==> src/rtl/dma_channel_arbiter.sv <==
// dma_channel_arbiter: qualifies NCH DREQ lines against polarity, mask and
// software requests, then picks a channel by fixed or rotating priority.
// It runs the HRQ/HLDA hold handshake and drives the per-channel DACK pins.
// Optional feature macro: DMA_ARB_DREQ_SYNC_EN adds a 2-flop DREQ synchronizer.
module dma_channel_arbiter #(
  parameter int NCH = 4
) (
  input  logic                   i_clk,
  input  logic                   i_rst,
  input  logic [NCH-1:0]         i_dreq,
  input  logic [NCH-1:0]         i_swReq,
  input  logic [NCH-1:0]         i_mask,
  input  logic                   i_ctrlDis,
  input  logic                   i_rotating,
  input  logic                   i_dreqLow,
  input  logic                   i_dackLow,
  input  logic                   i_hlda,
  input  logic                   i_xferDone,
  output logic                   o_hrq,
  output logic [NCH-1:0]         o_dack,
  output logic                   o_grantValid,
  output logic [$clog2(NCH)-1:0] o_grantCh
);

  localparam int CW = $clog2(NCH);

  typedef enum logic [1:0] {
    S_IDLE,
    S_WAIT_HLDA,
    S_SERVICE,
    S_RELEASE
  } state_t;

  state_t          r_state;
  state_t          w_nextState;
  logic [NCH-1:0]  w_dreqAct;
  logic [NCH-1:0]  r_reqQ;
  logic [CW-1:0]   r_ptr;
  logic [CW-1:0]   r_grantCh;
  logic [CW-1:0]   w_scanPtr;
  logic [CW-1:0]   w_winner;
  logic            w_hrq;
  logic            w_grantValid;
  logic [NCH-1:0]  w_dackOh;

  // Reduce any integer to a channel index; NCH need not be a power of two.
  function automatic logic [CW-1:0] wrapIndex(input int v);
    return CW'(v % NCH);
  endfunction

`ifdef DMA_ARB_DREQ_SYNC_EN
  logic [NCH-1:0] r_sync1;
  logic [NCH-1:0] r_sync2;

  // Two-flop synchronizer holding DREQ already normalised to active-high, so reset to 0 is the inactive level.
  always_ff @(posedge i_clk or posedge i_rst) begin
    if (i_rst) begin
      r_sync1 <= '0;
      r_sync2 <= '0;
    end else begin
      r_sync1 <= i_dreq ^ {NCH{i_dreqLow}};
      r_sync2 <= r_sync1;
    end
  end

  assign w_dreqAct = r_sync2;
`else
  assign w_dreqAct = i_dreq ^ {NCH{i_dreqLow}};
`endif

  // Register the qualified request vector; mask blocks both pin and software requests.
  always_ff @(posedge i_clk or posedge i_rst) begin
    if (i_rst) begin
      r_reqQ <= '0;
    end else begin
      r_reqQ <= (w_dreqAct | i_swReq) & ~i_mask;
    end
  end

  // Pick the first requesting channel scanning upward from the priority pointer.
  always_comb begin
    w_scanPtr = i_rotating ? r_ptr : '0;
    w_winner  = w_scanPtr;
    for (int k = NCH - 1; k >= 0; k--) begin
      if (r_reqQ[wrapIndex(int'(w_scanPtr) + k)]) begin
        w_winner = wrapIndex(int'(w_scanPtr) + k);
      end
    end
  end

  // State register.
  always_ff @(posedge i_clk or posedge i_rst) begin
    if (i_rst) begin
      r_state <= S_IDLE;
    end else begin
      r_state <= w_nextState;
    end
  end

  // Next-state logic for the hold handshake.
  always_comb begin
    w_nextState = r_state;
    case (r_state)
      S_IDLE: begin
        if (!i_ctrlDis && (|r_reqQ) && !i_hlda) begin
          w_nextState = S_WAIT_HLDA;
        end
      end
      S_WAIT_HLDA: begin
        if (!r_reqQ[r_grantCh]) begin
          w_nextState = S_IDLE;
        end else if (i_hlda) begin
          w_nextState = S_SERVICE;
        end
      end
      S_SERVICE: begin
        if (i_xferDone) begin
          w_nextState = S_RELEASE;
        end else if (!i_hlda) begin
          w_nextState = S_IDLE;
        end
      end
      S_RELEASE: begin
        if (!i_hlda) begin
          w_nextState = S_IDLE;
        end
      end
      default: w_nextState = S_IDLE;
    endcase
  end

  // Handshake outputs follow the state directly, so reset clears them without a clock edge.
  always_comb begin
    w_hrq        = (r_state == S_WAIT_HLDA) || (r_state == S_SERVICE);
    w_grantValid = (r_state == S_SERVICE);
    w_dackOh     = '0;
    if (r_state == S_SERVICE) begin
      w_dackOh[r_grantCh] = 1'b1;
    end
  end

  // Lock the winner only when leaving IDLE so it cannot be pre-empted later.
  always_ff @(posedge i_clk or posedge i_rst) begin
    if (i_rst) begin
      r_grantCh <= '0;
    end else if ((r_state == S_IDLE) && (w_nextState == S_WAIT_HLDA)) begin
      r_grantCh <= w_winner;
    end
  end

  // Rotate priority past the channel just completed; aborts leave the pointer alone.
  always_ff @(posedge i_clk or posedge i_rst) begin
    if (i_rst) begin
      r_ptr <= '0;
    end else if (!i_rotating) begin
      r_ptr <= '0;
    end else if ((r_state == S_SERVICE) && i_xferDone) begin
      r_ptr <= wrapIndex(int'(r_grantCh) + 1);
    end
  end

  assign o_hrq        = w_hrq;
  assign o_grantValid = w_grantValid;
  assign o_grantCh    = r_grantCh;
  assign o_dack       = w_dackOh ^ {NCH{i_dackLow}};

endmodule

==> config.mk <==
export PLATFORM = ihp-sg13g2
export DESIGN_NAME = dma_channel_arbiter
export DESIGN_NICKNAME = d
export VERILOG_FILES = /design/src/rtl/dma_channel_arbiter.sv
export SDC_FILE = /design/constraint.sdc
export NUM_CORES = 1
export LEC_CHECK = 0
export ABC_AREA = 1
export BUFFER_PORTS_ARGS = -buffer_cell sg13g2_buf_2
export CORE_AREA = 22 22 85 88
export DETAILED_ROUTE_END_ITERATION = 12
export DIE_AREA = 0 0 107 110
export PLACE_DENSITY = 0.58
export SYNTH_ARGS = -nofsm -noshare
export SYNTH_HDL_FRONTEND = slang
export SYNTH_SLANG_ARGS = --single-unit
==> constraint.sdc <==
create_clock -name i_clk -period 1.2 [get_ports i_clk]
set_clock_uncertainty 0.05 [all_clocks]
set_input_delay 0.24 -clock i_clk [delete_from_list [all_inputs] [get_ports i_clk]]
set_output_delay 0.24 -clock i_clk [all_outputs]
set_load 0.005 [all_outputs]
==> impl_results.md, run 1 <==
- Relative contribution of the clock network to total power: under 10%
- Count of buffers inserted at the top-level ports: 27
- Max-fanout violation count: 0
- Quantity of hold-fixing buffers added after cts: 0
- Worst min-delay path category: primary input to flip-flop
- Max transition margin: 93.64%
- Post-DR vias/cell: slightly above 5
- Run status: finished, final reports clean
- Detailed-placement wirelength estimate: 2.617 mm
- First-pass GRT wire length: 4.860 mm
- Count of mapped cells out of synthesis: ~120
- Final-report hold violation count: 0
- Clock latency of the later-clocked register in the worst-skew pair: 0.16 ns
- Drc violations: 0
- Fill cell instance count of the final layout: ~280
- Syn-to-layout area delta: 19.63%
- Utilization of the core after routing: 43.51%
- Power spent charging and discharging nets: 0.4100 mW
- Number of antenna-violating nets in the routed design: 0
- First-pass DRT Iterations: 4
- Part of the Yosys area used for sequential elements: 33.34%
- Pin count of the biggest net entering global routing: 9
- P_int: 0.8431 mW
- Nets@finish: roughly 180
- Detailed Route WL: just over 3 mm
- Crit end category: output pin
- Overall die area: about 0.012 mm²
- Die boundary height: between 100 and 150 µm
- RD Place Congestion: 0.5471
- Global route total overflow: 0
- Number of global-route vias before repair: 800
- Depth of the CTS H-tree: 1
- Avg Inst Size Synth: 12.15 µm²
- Length of routed Metal3 wiring: 1.232 mm
- Crit-path max FO: 6
- Sequential fraction of design power: approximately half
- Hold Path Cell Cnt: 2
- Routed wire length on Metal4: 34 µm
- Yosys warning total: 1
- P per Cell Area: a little over 700 mW/mm²
- Number of max-slew violations in the final report: 0
- Setup repair after global routing missed its margin: no
- Leakage: 147.0 nW
- Register bit total from synthesis: 10
- Clock sink total: 10
- Final sum of negative setup slack: 0 ns
- Peak clock frequency supported by timing: 893.7 MHz
- Required arrival time at the worst endpoint: 0.91 ns
- Number of violations reported at the end of detailed-routing iteration 0: 65
- Most frequent cells in the layout: sg13g2_buf_2 (32), sg13g2_nand2_1 (25), sg13g2_inv_1 (18), sg13g2_nand3_1 (15), sg13g2_nor2_1 (11)
- Most common library cell in the layout ignoring fill and taps: sg13g2_buf_2
- Gate power share: about two fifths
- Worst Tran Pin Value: 0.1595 ns
- Count of standard-cell rows: 17
- Setup CP Type: flip-flop to output pin
- DR WL/cell: around 19 µm
- Wire length on Metal2: 1.759 mm
- Number of cell instances on the worst register-to-register path: 10
- Peak VDD IR: 3.856 mV
- Portion of the clock cycle consumed by the worst path in the final layout: 93.25%
- Number of nets produced by synthesis: between 100 and 150
- Post-synth cell types: 18
- Diodes inserted: 0
- Number of tap cells inserted: 0
- Fraction of layout instances using a drive strength above 1: 31.41%
- Synth Cell Area: 0.001470 mm²
- Initial Util: 36.37%
- Arrival time worst endpoint: 0.83 ns
- Clock buffer depth: 2
- CTS buffer count: 3
- Initial antenna violation count: 0
- Max-cap violation count: 0
- Element type at the critical path start: flip-flop
- Number of top-level design ports: 28
- Root cell of the clock tree: sg13g2_buf_2
- Overall Global Routing Usage: 3.819%
- Standard cell core area: 0.004041 mm²
- Clock input transition at the sequential cells of the worst setup and hold paths: 0.06 ns
- Via count of the routed design: 805
- Switching part of the total power: 32.71%
- Min cycle time layout: 1.119 ns
- Horizontal die dimension: 107 µm
- Final setup violation count: 0
- Clock tree from TritonCTS: done
==> through the flow <==
stage	area [µm²]	total power, mW	setup slack, ns	std cells	hold slack, ns
2_1_floorplan	1470	0.9544	0.1928	121	0.2427
3_3_place_gp	1691	1.102	0.06216	149	0.2846
3_5_place_dp	1691	1.110	0.04032	149	0.2811
4_1_cts	1722	1.228	0.01719	152	0.1275
5_1_grt	1758	1.345	0.001080	156	0.1280
6_report	1758	1.253	0.08100	156	0.1342
==> flip-flops by register name (all words and copies together) (netlist names) <==
register	cells
r_reqQ	4
r_ptr	2
o_grantCh	2
r_state	2
==> power groups by stage <==
stage / Sequential, mW / Clock [mW] / Combinational (mW)
floorplan: 0.622 / 0 / 0.333
global placement: 0.643 / 0 / 0.458
detailed placement: 0.645 / 0 / 0.465
CTS: 0.639 / 0.119 / 0.469
global route: 0.658 / 0.130 / 0.557
finish: 0.645 / 0.114 / 0.494
==> cell usage after synthesis <==
library cell,n,share of area (%)
sg13g2_a22oi_1,2,1.5
sg13g2_nand2_1,25,12
sg13g2_nand3_1,15,9.3
sg13g2_nand2_2,9,6.7
sg13g2_a21oi_1,8,4.9
sg13g2_buf_8,2,3.2
sg13g2_nand4_1,2,1.5
sg13g2_o21ai_1,2,1.2
sg13g2_and2_1,1,0.62
sg13g2_nor2_2,3,2.2
sg13g2_a21oi_2,1,0.99
sg13g2_nor2_1,12,5.9
sg13g2_xor2_1,1,0.99
sg13g2_dfrbpq_1,10,33
sg13g2_nor2b_1,1,0.62
sg13g2_inv_1,19,7.0
sg13g2_xnor2_1,7,6.9
sg13g2_nor4_1,1,0.74
==> area by class of cell <==
| cell class | instances | area (µm²) | area share [%] |
|---|---|---|---|
| clock buffers | 3 | 27.22 | 1.548 |
| repair buffers | 34 | 299.4 | 17.03 |
| inverters | 19 | 105.2 | 5.986 |
| flip-flops and latches | 10 | 493.5 | 28.07 |
| multi-input cells | 90 | 832.8 | 47.37 |
==> cell families after synthesis <==
logic type             count (synthesis)  synth area share [%]
AND/OR/NAND/NOR                       69                 39.88
buffers and inverters                 21                 10.25
AO/OA/AOI/OAI                         13                 8.637
flip-flops                            10                 33.34
XOR/XNOR                               8                 7.902
==> critical path, cell delays in order (launching register included) <==
cell and delay, ns:
sg13g2_dfrbpq_2 0.22, sg13g2_inv_1 0.08, sg13g2_nor2_1 0.10, sg13g2_nand2_1 0.08
sg13g2_xnor2_1 0.09, sg13g2_buf_2 0.09
==> worst paths after layout <==
path / end / slack [ns] / from
min reg2reg: o_grantCh[0] / 0.28 / o_grantCh[0]
max in group asynchronous: r_ptr[1] / 0.54 / i_rst
min in group asynchronous: r_state[1] / 0.33 / i_rst
max reg2reg: o_grantCh[0] / 0.09 / r_ptr[0]
max: o_dack[1] / 0.08 / o_grantCh[0]
min: r_reqQ[3] / 0.13 / i_mask[3]
==> metal layers <==
layer	global-route usage [%]	vias to the layer above	part of all wire [%]
Metal2	10.01	336	58
Metal3	5.732	8	41
Metal4	0	0	1.1
Metal5	0	-	0
Metal1	-	461	-
==> repair_timing <==
action | 4_1_cts | 5_1_grt
pin swaps | 0 | 1
setup endpoints to repair | 3 | 4
setup buffers | 0 | 4
gates cloned | 0 | 0
gates resized for setup | 1 | 4
Note: power is estimated with default switching activity, not from simulation.
==> inputs of run 2 (changes only) <==
--- a/config.mk
+++ b/config.mk
@@ -10,7 +10,6 @@
 export CORE_AREA = 22 22 85 88
 export DETAILED_ROUTE_END_ITERATION = 12
 export DIE_AREA = 0 0 107 110
-export PLACE_DENSITY = 0.58
 export SYNTH_ARGS = -nofsm -noshare
 export SYNTH_HDL_FRONTEND = slang
 export SYNTH_SLANG_ARGS = --single-unit
==> impl_results.md, run 2 (same netlist as run 1, synthesis figures left out) <==
- Run status: finished, final reports clean (unchanged)
- Detailed-placement wirelength estimate: 2.681 mm (was 2.617 mm)
- Crit path from: r_state[1] (was o_grantCh[0])
- RD Place Congestion: 0.5486 (was 0.5471)
- Initial antenna violation count: 0 (unchanged)
- Worst min-delay path category: primary input to flip-flop (unchanged)
- Count of buffers inserted at the top-level ports: 27 (unchanged)
- Power spent charging and discharging nets: 0.4152 mW (was 0.4100 mW)
- Detailed Route WL: 3.080 mm (was 3.027 mm)
- Slack of the worst reg-to-reg path: 0.18 ns (was 0.09 ns)
- Setup CP Type: flip-flop to output pin (unchanged)
- First-pass DRT Iterations: 4 (unchanged)
- Length of routed Metal3 wiring: 1.190 mm (was 1.232 mm)
- Routed wire length on Metal4: 112 µm (was 34 µm)
- Max transition margin: 93.23% (was 93.64%)
- Number of max-slew violations in the final report: 0 (unchanged)
- CTS buffer count: 3 (unchanged)
- First-pass GRT wire length: 4.910 mm (was 4.860 mm)
- Die boundary height: 110 µm (unchanged)
- Clock latency of the later-clocked register in the worst-skew pair: 0.16 ns (about the same)
- Peak clock frequency supported by timing: 865.6 MHz (was 893.7 MHz)
- Final setup violation count: 0 (unchanged)
- Critical Path, Cell by Cell: inv_2, nor2_2, buf_2, nand2_1, xnor2_1, buf_2 (was inv_1, nor2_1, nand2_1, xnor2_1, buf_2)
- Global route total overflow: 0 (unchanged)
- Leakage: 149.4 nW (was 147.0 nW)
- Number of top-level design ports: 28 (unchanged)
- Overall die area: 0.01177 mm² (unchanged)
- Portion of the clock cycle consumed by the worst path in the final layout: 96.28% (was 93.25%)
- Hold Path Cell Cnt: 2 (unchanged)
- Arrival time worst endpoint: 0.87 ns (was 0.83 ns)
- Max FFs per register: 4 (unchanged)
- Fill cell instance count of the final layout: 265 (was 275)
- Final Non-Filler Cells: 157 (was 156)
- Fraction of layout instances using a drive strength above 1: 33.76% (was 31.41%)
- Nets@finish: 179 (was 178)
- Crit end category: output pin (unchanged)
- Min cycle time layout: 1.155 ns (was 1.119 ns)
- Pin count of the biggest net entering global routing: 9 (unchanged)
- Endpoint of the worst setup timing path: o_dack[0] (was o_dack[1])
- Clock tree from TritonCTS: done (unchanged)
- DR WL/cell: 19.62 µm (was 19.40 µm)
- Number of violations reported at the end of detailed-routing iteration 0: 53 (was 65)
- Cell repeated most along the worst path: sg13g2_buf_2
- Crit-path max FO: 5 (was 6)
- Count of standard-cell rows: 17 (unchanged)
- Reg-to-reg critical path startpoint: r_ptr[0] (unchanged)
- Final-report hold violation count: 0 (unchanged)
- Root cell of the clock tree: sg13g2_buf_2 (unchanged)
- Clock buffer depth: 2 (unchanged)
- Number of antenna-violating nets in the routed design: 0 (unchanged)
- Highest cell delay on the worst timing path: 0.21 ns (was 0.22 ns)
- Peak VDD IR: 8.033 mV (was 3.856 mV)
- P per Cell Area: 711.8 mW/mm² (was 712.8 mW/mm²)
- Slowest CP cell: sg13g2_dfrbpq_2 (unchanged)
- Switching part of the total power: 32.87% (was 32.71%)
- Most frequent cells in the layout: sg13g2_buf_2 (33), sg13g2_nand2_1 (25), sg13g2_inv_1 (18), sg13g2_nand3_1 (15), sg13g2_nor2_1 (10) (was sg13g2_buf_2 (32), sg13g2_nand2_1 (25), sg13g2_inv_1 (18), sg13g2_nand3_1 (15), sg13g2_nor2_1 (11))
- Number of cell instances on the worst register-to-register path: 10 (unchanged)
- P_int: 0.8478 mW (was 0.8431 mW)
- Reg-to-reg endpoint: o_grantCh[0] (unchanged)
- Overall Global Routing Usage: 3.783% (was 3.819%)
- Placed cells: 149 (unchanged)
- Number of global-route vias before repair: 797 (was 800)
- Number of tap cells inserted: 0 (unchanged)
- Post-DR vias/cell: 5.318 (was 5.160)
- Gate power share: 39.0% (was 39.4%)
- Setup repair after global routing missed its margin: yes (was no)
- Required arrival time at the worst endpoint: 0.91 ns (about the same)
- Max-cap violation count: 0 (unchanged)
- Clock input transition at the sequential cells of the worst setup and hold paths: 0.06 ns (about the same)
- Total power: 1.263 mW (was 1.253 mW)
- Syn-to-layout area delta: 20.74% (was 19.63%)
- Worst Tran Pin Value: 0.1698 ns (was 0.1595 ns)
- Horizontal die dimension: 107 µm (unchanged)
- Diodes inserted: 0 (unchanged)
- Initial Util: 36.37% (unchanged)
- Wire length on Metal2: 1.778 mm (was 1.759 mm)
- Final sum of negative setup slack: 0 ns (unchanged)
- Relative contribution of the clock network to total power: 9.4% (was 9.1%)
- Most common library cell in the layout ignoring fill and taps: sg13g2_buf_2 (unchanged)
- Sequential fraction of design power: 51.6% (was 51.5%)
- Utilization of the core after routing: 43.92% (was 43.51%)
- Depth of the CTS H-tree: 1 (unchanged)
- Max-fanout violation count: 0 (unchanged)
- Drc violations: 0 (unchanged)
- Standard cell core area: 0.004041 mm² (unchanged)
- Via count of the routed design: 835 (was 805)
- Hold Slack: 0.1364 ns (was 0.1342 ns)
- Clock sink total: 10 (unchanged)
- Element type at the critical path start: flip-flop (unchanged)
- Register with the highest flop count: r_reqQ (unchanged)
[run 2: cell types whose count changed in the layout (fill, tap and decap cells not counted), sizes merged]
cell and change:
buf +1
[run 2: power groups by stage]
stage                     Clock [mW]  Sequential [mW]  Combinational, mW
after global placement             0            0.642              0.454
after global routing           0.134            0.664              0.555
after floorplan                    0            0.622              0.333
final                          0.118            0.652              0.493
after detailed placement           0            0.646              0.466
after CTS                      0.121            0.640              0.470
[run 2: what timing repair did]
action | in CTS | in global routing
pin swaps | 0 | 3
setup endpoints to repair | 4 | 4
hold buffers | 0 | 0
resized for setup | 1 | 7
setup buffers | 0 | 5
[run 2: layout make-up]
cell class              count  area [µm²]  share of cell area, %
flip-flops and latches     10       497.1                  28.02
clock buffers               3       27.22                  1.534
repair buffers             35       308.4                  17.38
multi-input cells          90       836.4                  47.14
inverters                  19       105.2                  5.930
[run 2: worst min path at each step]
stage | from | to | slack [ns]
detailed placement | r_ptr[1] | r_ptr[1] | 0.27
global route | i_mask[3] | r_reqQ[3] | 0.12
floorplan | i_mask[0] | r_reqQ[0] | 0.24
global placement | r_ptr[1] | r_ptr[1] | 0.27
finish | i_mask[0] | r_reqQ[0] | 0.14
CTS | i_mask[0] | r_reqQ[0] | 0.13
[run 2: metal layers]
layer,vias to the layer above,share of wire [%],GRT usage [%]
Metal2,347,58,10.42
Metal4,0,3.6,0
Metal1,461,-,-
Metal5,-,0,0
Metal3,27,39,5.287
[run 2: metrics by stage]
step,worst slack (ns),cell area [µm²]
after global routing,-0.01631,1774
after CTS,0.01127,1724
after detailed placement,0.02762,1693
after floorplan,0.1928,1470
final,0.04469,1774
after global placement,0.06330,1693
[run 2: critical path, delay by kind of cell (launching register included)]
| family | cells | cell delay [ns] |
|---|---|---|
| flip-flops | 1 | 0.21 |
| buffers and inverters | 3 | 0.23 |
| XOR/XNOR | 1 | 0.11 |
| AND/OR/NAND/NOR | 2 | 0.16 |
==> inputs of run 3 (changes only) <==
--- a/config.mk
+++ b/config.mk
@@ -8,8 +8,10 @@
 export ABC_AREA = 1
 export BUFFER_PORTS_ARGS = -buffer_cell sg13g2_buf_2
 export CORE_AREA = 22 22 85 88
+export CTS_CLUSTER_SIZE = 6
 export DETAILED_ROUTE_END_ITERATION = 12
 export DIE_AREA = 0 0 107 110
+export SETUP_SLACK_MARGIN = 0.5
 export SYNTH_ARGS = -nofsm -noshare
 export SYNTH_HDL_FRONTEND = slang
 export SYNTH_SLANG_ARGS = --single-unit
==> impl_results.md, run 3 (same netlist as run 1, synthesis figures left out) <==
- Critical Path, Cell by Cell: inv_4, nor2_2, buf_1, nand2_2, xnor2_1, buf_2 (was inv_2, nor2_2, buf_2, nand2_1, xnor2_1, buf_2)
- Crit-path max FO: 5 (unchanged)
- Global route total overflow: 0 (unchanged)
- Final-report hold violation count: 0 (unchanged)
- Register with the highest flop count: r_reqQ (unchanged)
- Register area: 504.4 µm² (was 497.1 µm²)
- Min cycle time layout: 1.112 ns (was 1.155 ns)
- Overall die area: 0.01177 mm² (unchanged)
- Final sum of negative setup slack: 0 ns (unchanged)
- Initial Util: 36.37% (unchanged)
- Standard cell core area: 0.004041 mm² (unchanged)
- Slowest CP cell: sg13g2_dfrbpq_2 (unchanged)
- Count of buffers inserted at the top-level ports: 27 (unchanged)
- Number of tap cells inserted: 0 (unchanged)
- Worst min-delay path category: primary input to flip-flop (unchanged)
- Number of violations reported at the end of detailed-routing iteration 0: 102 (was 53)
- Portion of the clock cycle consumed by the worst path in the final layout: 92.67% (was 96.28%)
- Nets@finish: 196 (was 179)
- Multi-input logic area: 889.1 µm² (was 836.4 µm²)
- Post-route worst setup slack: 0.08795 ns (was 0.04469 ns)
- Number of global-route vias before repair: 1000 (was 797)
- Crit end category: output pin (unchanged)
- Clock sink total: 10 (unchanged)
- Drc violations: 0 (unchanged)
- Peak clock frequency supported by timing: 899.2 MHz (was 865.6 MHz)
- Endpoint of the worst setup timing path: o_dack[0] (unchanged)
- Syn-to-layout area delta: 37.41% (was 20.74%)
- Root cell of the clock tree: sg13g2_buf_2 (unchanged)
- Max FFs per register: 4 (unchanged)
- P per Cell Area: 749.7 mW/mm² (was 711.8 mW/mm²)
- Highest cell delay on the worst timing path: 0.21 ns (about the same)
- Detailed Route WL: 3.497 mm (was 3.080 mm)
- Horizontal die dimension: 107 µm (unchanged)
- Number of top-level design ports: 28 (unchanged)
- Die boundary height: 110 µm (unchanged)
- DP Worst Slack: 0.01761 ns (was 0.02762 ns)
- Most frequent cells in the layout: sg13g2_buf_2 (32), sg13g2_buf_1 (21), sg13g2_nand2_2 (18), sg13g2_inv_1 (16), sg13g2_nand2_1 (16) (was sg13g2_buf_2 (33), sg13g2_nand2_1 (25), sg13g2_inv_1 (18), sg13g2_nand3_1 (15), sg13g2_nor2_1 (10))
- Fraction of layout instances using a drive strength above 1: 41.71% (was 33.76%)
- Hold Slack: 0.1338 ns (was 0.1364 ns)
- Initial antenna violation count: 0 (unchanged)
- Peak VDD IR: 13.01 mV (was 8.033 mV)
- Number of cell instances on the worst register-to-register path: 10 (unchanged)
- Depth of the CTS H-tree: 1 (unchanged)
- Max-cap violation count: 0 (unchanged)
- Number of antenna-violating nets in the routed design: 0 (unchanged)
- Quantity of hold-fixing buffers added after cts: 0 (unchanged)
- Max-fanout violation count: 0 (unchanged)
- Slack of the worst reg-to-reg path: 0.15 ns (was 0.18 ns)
- Fill cell instance count of the final layout: 245 (was 265)
- Element type at the critical path start: flip-flop (unchanged)
- Count of standard-cell rows: 17 (unchanged)
- Worst Tran Pin Value: 0.2219 ns (was 0.1698 ns)
- Overall Global Routing Usage: 4.421% (was 3.783%)
- CTS buffer count: 3 (unchanged)
- RD Place Congestion: 0.5575 (was 0.5486)
- Post-DR vias/cell: 5.297 (was 5.318)
- Reg-to-reg critical path startpoint: r_ptr[0] (unchanged)
- First-pass DRT Iterations: 4 (unchanged)
- Most common library cell in the layout ignoring fill and taps: sg13g2_buf_2 (unchanged)
- Clock input transition at the sequential cells of the worst setup and hold paths: 0.06 ns (about the same)
- Detailed-placement wirelength estimate: 2.591 mm (was 2.681 mm)
- Final setup violation count: 0 (unchanged)
- Via count of the routed design: 927 (was 835)
- Utilization of the core after routing: 49.98% (was 43.92%)
- Number of max-slew violations in the final report: 0 (unchanged)
- Arrival time worst endpoint: 0.82 ns (was 0.87 ns)
- Pin count of the biggest net entering global routing: 9 (unchanged)
- Diodes inserted: 0 (unchanged)
- Clock latency of the later-clocked register in the worst-skew pair: 0.16 ns (about the same)
- Crit path from: r_state[1] (unchanged)
- Setup repair after global routing missed its margin: yes (unchanged)
- DR WL/cell: 19.98 µm (was 19.62 µm)
- Run status: finished, final reports clean (unchanged)
- Leakage: 137.3 nW (was 149.4 nW)
- Clock tree from TritonCTS: done (unchanged)
- Required arrival time at the worst endpoint: 0.91 ns (about the same)
- Reg-to-reg endpoint: o_grantCh[0] (unchanged)
- Max transition margin: 91.15% (was 93.23%)
- First-pass GRT wire length: 5.846 mm (was 4.910 mm)
- Setup CP Type: flip-flop to output pin (unchanged)
- Clock buffer depth: 2 (unchanged)
## run 3: layout make-up
| class | count | area share (%) |
|---|---|---|
| Clock buffer | 4 | 1.707 |
| Inverter | 19 | 5.571 |
| Multi-Input combinational cell | 90 | 44.03 |
| Sequential cell | 10 | 24.98 |
| Timing Repair Buffer | 52 | 23.72 |
## run 3: critical path, delay by kind of cell, from the launching register on
kind	cells	cell delay [ns]
and+or+nand+nor	2	0.14
DFF	1	0.21
buffers and inverters	3	0.21
xor gates and xnor gates	1	0.09
## run 3: worst min path at each step
stage,from,end,slack [ns],cells past startpoint
floorplan,i_mask[0],r_reqQ[0],0.24,1
global placement,r_ptr[1],r_ptr[1],0.27,2
detailed placement,r_ptr[1],r_ptr[1],0.29,2
CTS,i_mask[0],r_reqQ[0],0.13,2
global route,i_mask[0],r_reqQ[0],0.12,2
finish,i_mask[0],r_reqQ[0],0.13,2
## run 3: layer usage
metal	global-route usage [%]	vias to the layer above	routed length, µm
Metal5	0	-	0
Metal4	0	0	90
Metal2	11.36	406	1950
Metal1	-	499	-
Metal3	6.815	22	1456
## run 3: timing repair
| item | in CTS | in global routing |
|---|---|---|
| pin swaps | 7 | 7 |
| resized for setup | 14 | 8 |
| endpoints found under the setup margin | 14 | 14 |
| setup buffers | 17 | 5 |
## run 3: report_power, final
group	internal, mW	switching, mW
combinational	0.363	0.371
sequential	0.583	0.0661
clock	0.0591	0.0716
total	1.01	0.509
## run 3: metrics by stage
step / cell area [µm²] / total power [mW] / instances
after floorplan: 1522 / 0.9916 / 121
after global placement: 1722 / 1.130 / 149
after detailed placement: 1722 / 1.144 / 149
after CTS: 1949 / 1.436 / 170
after global routing: 2019 / 1.615 / 175
final: 2019 / 1.514 / 175
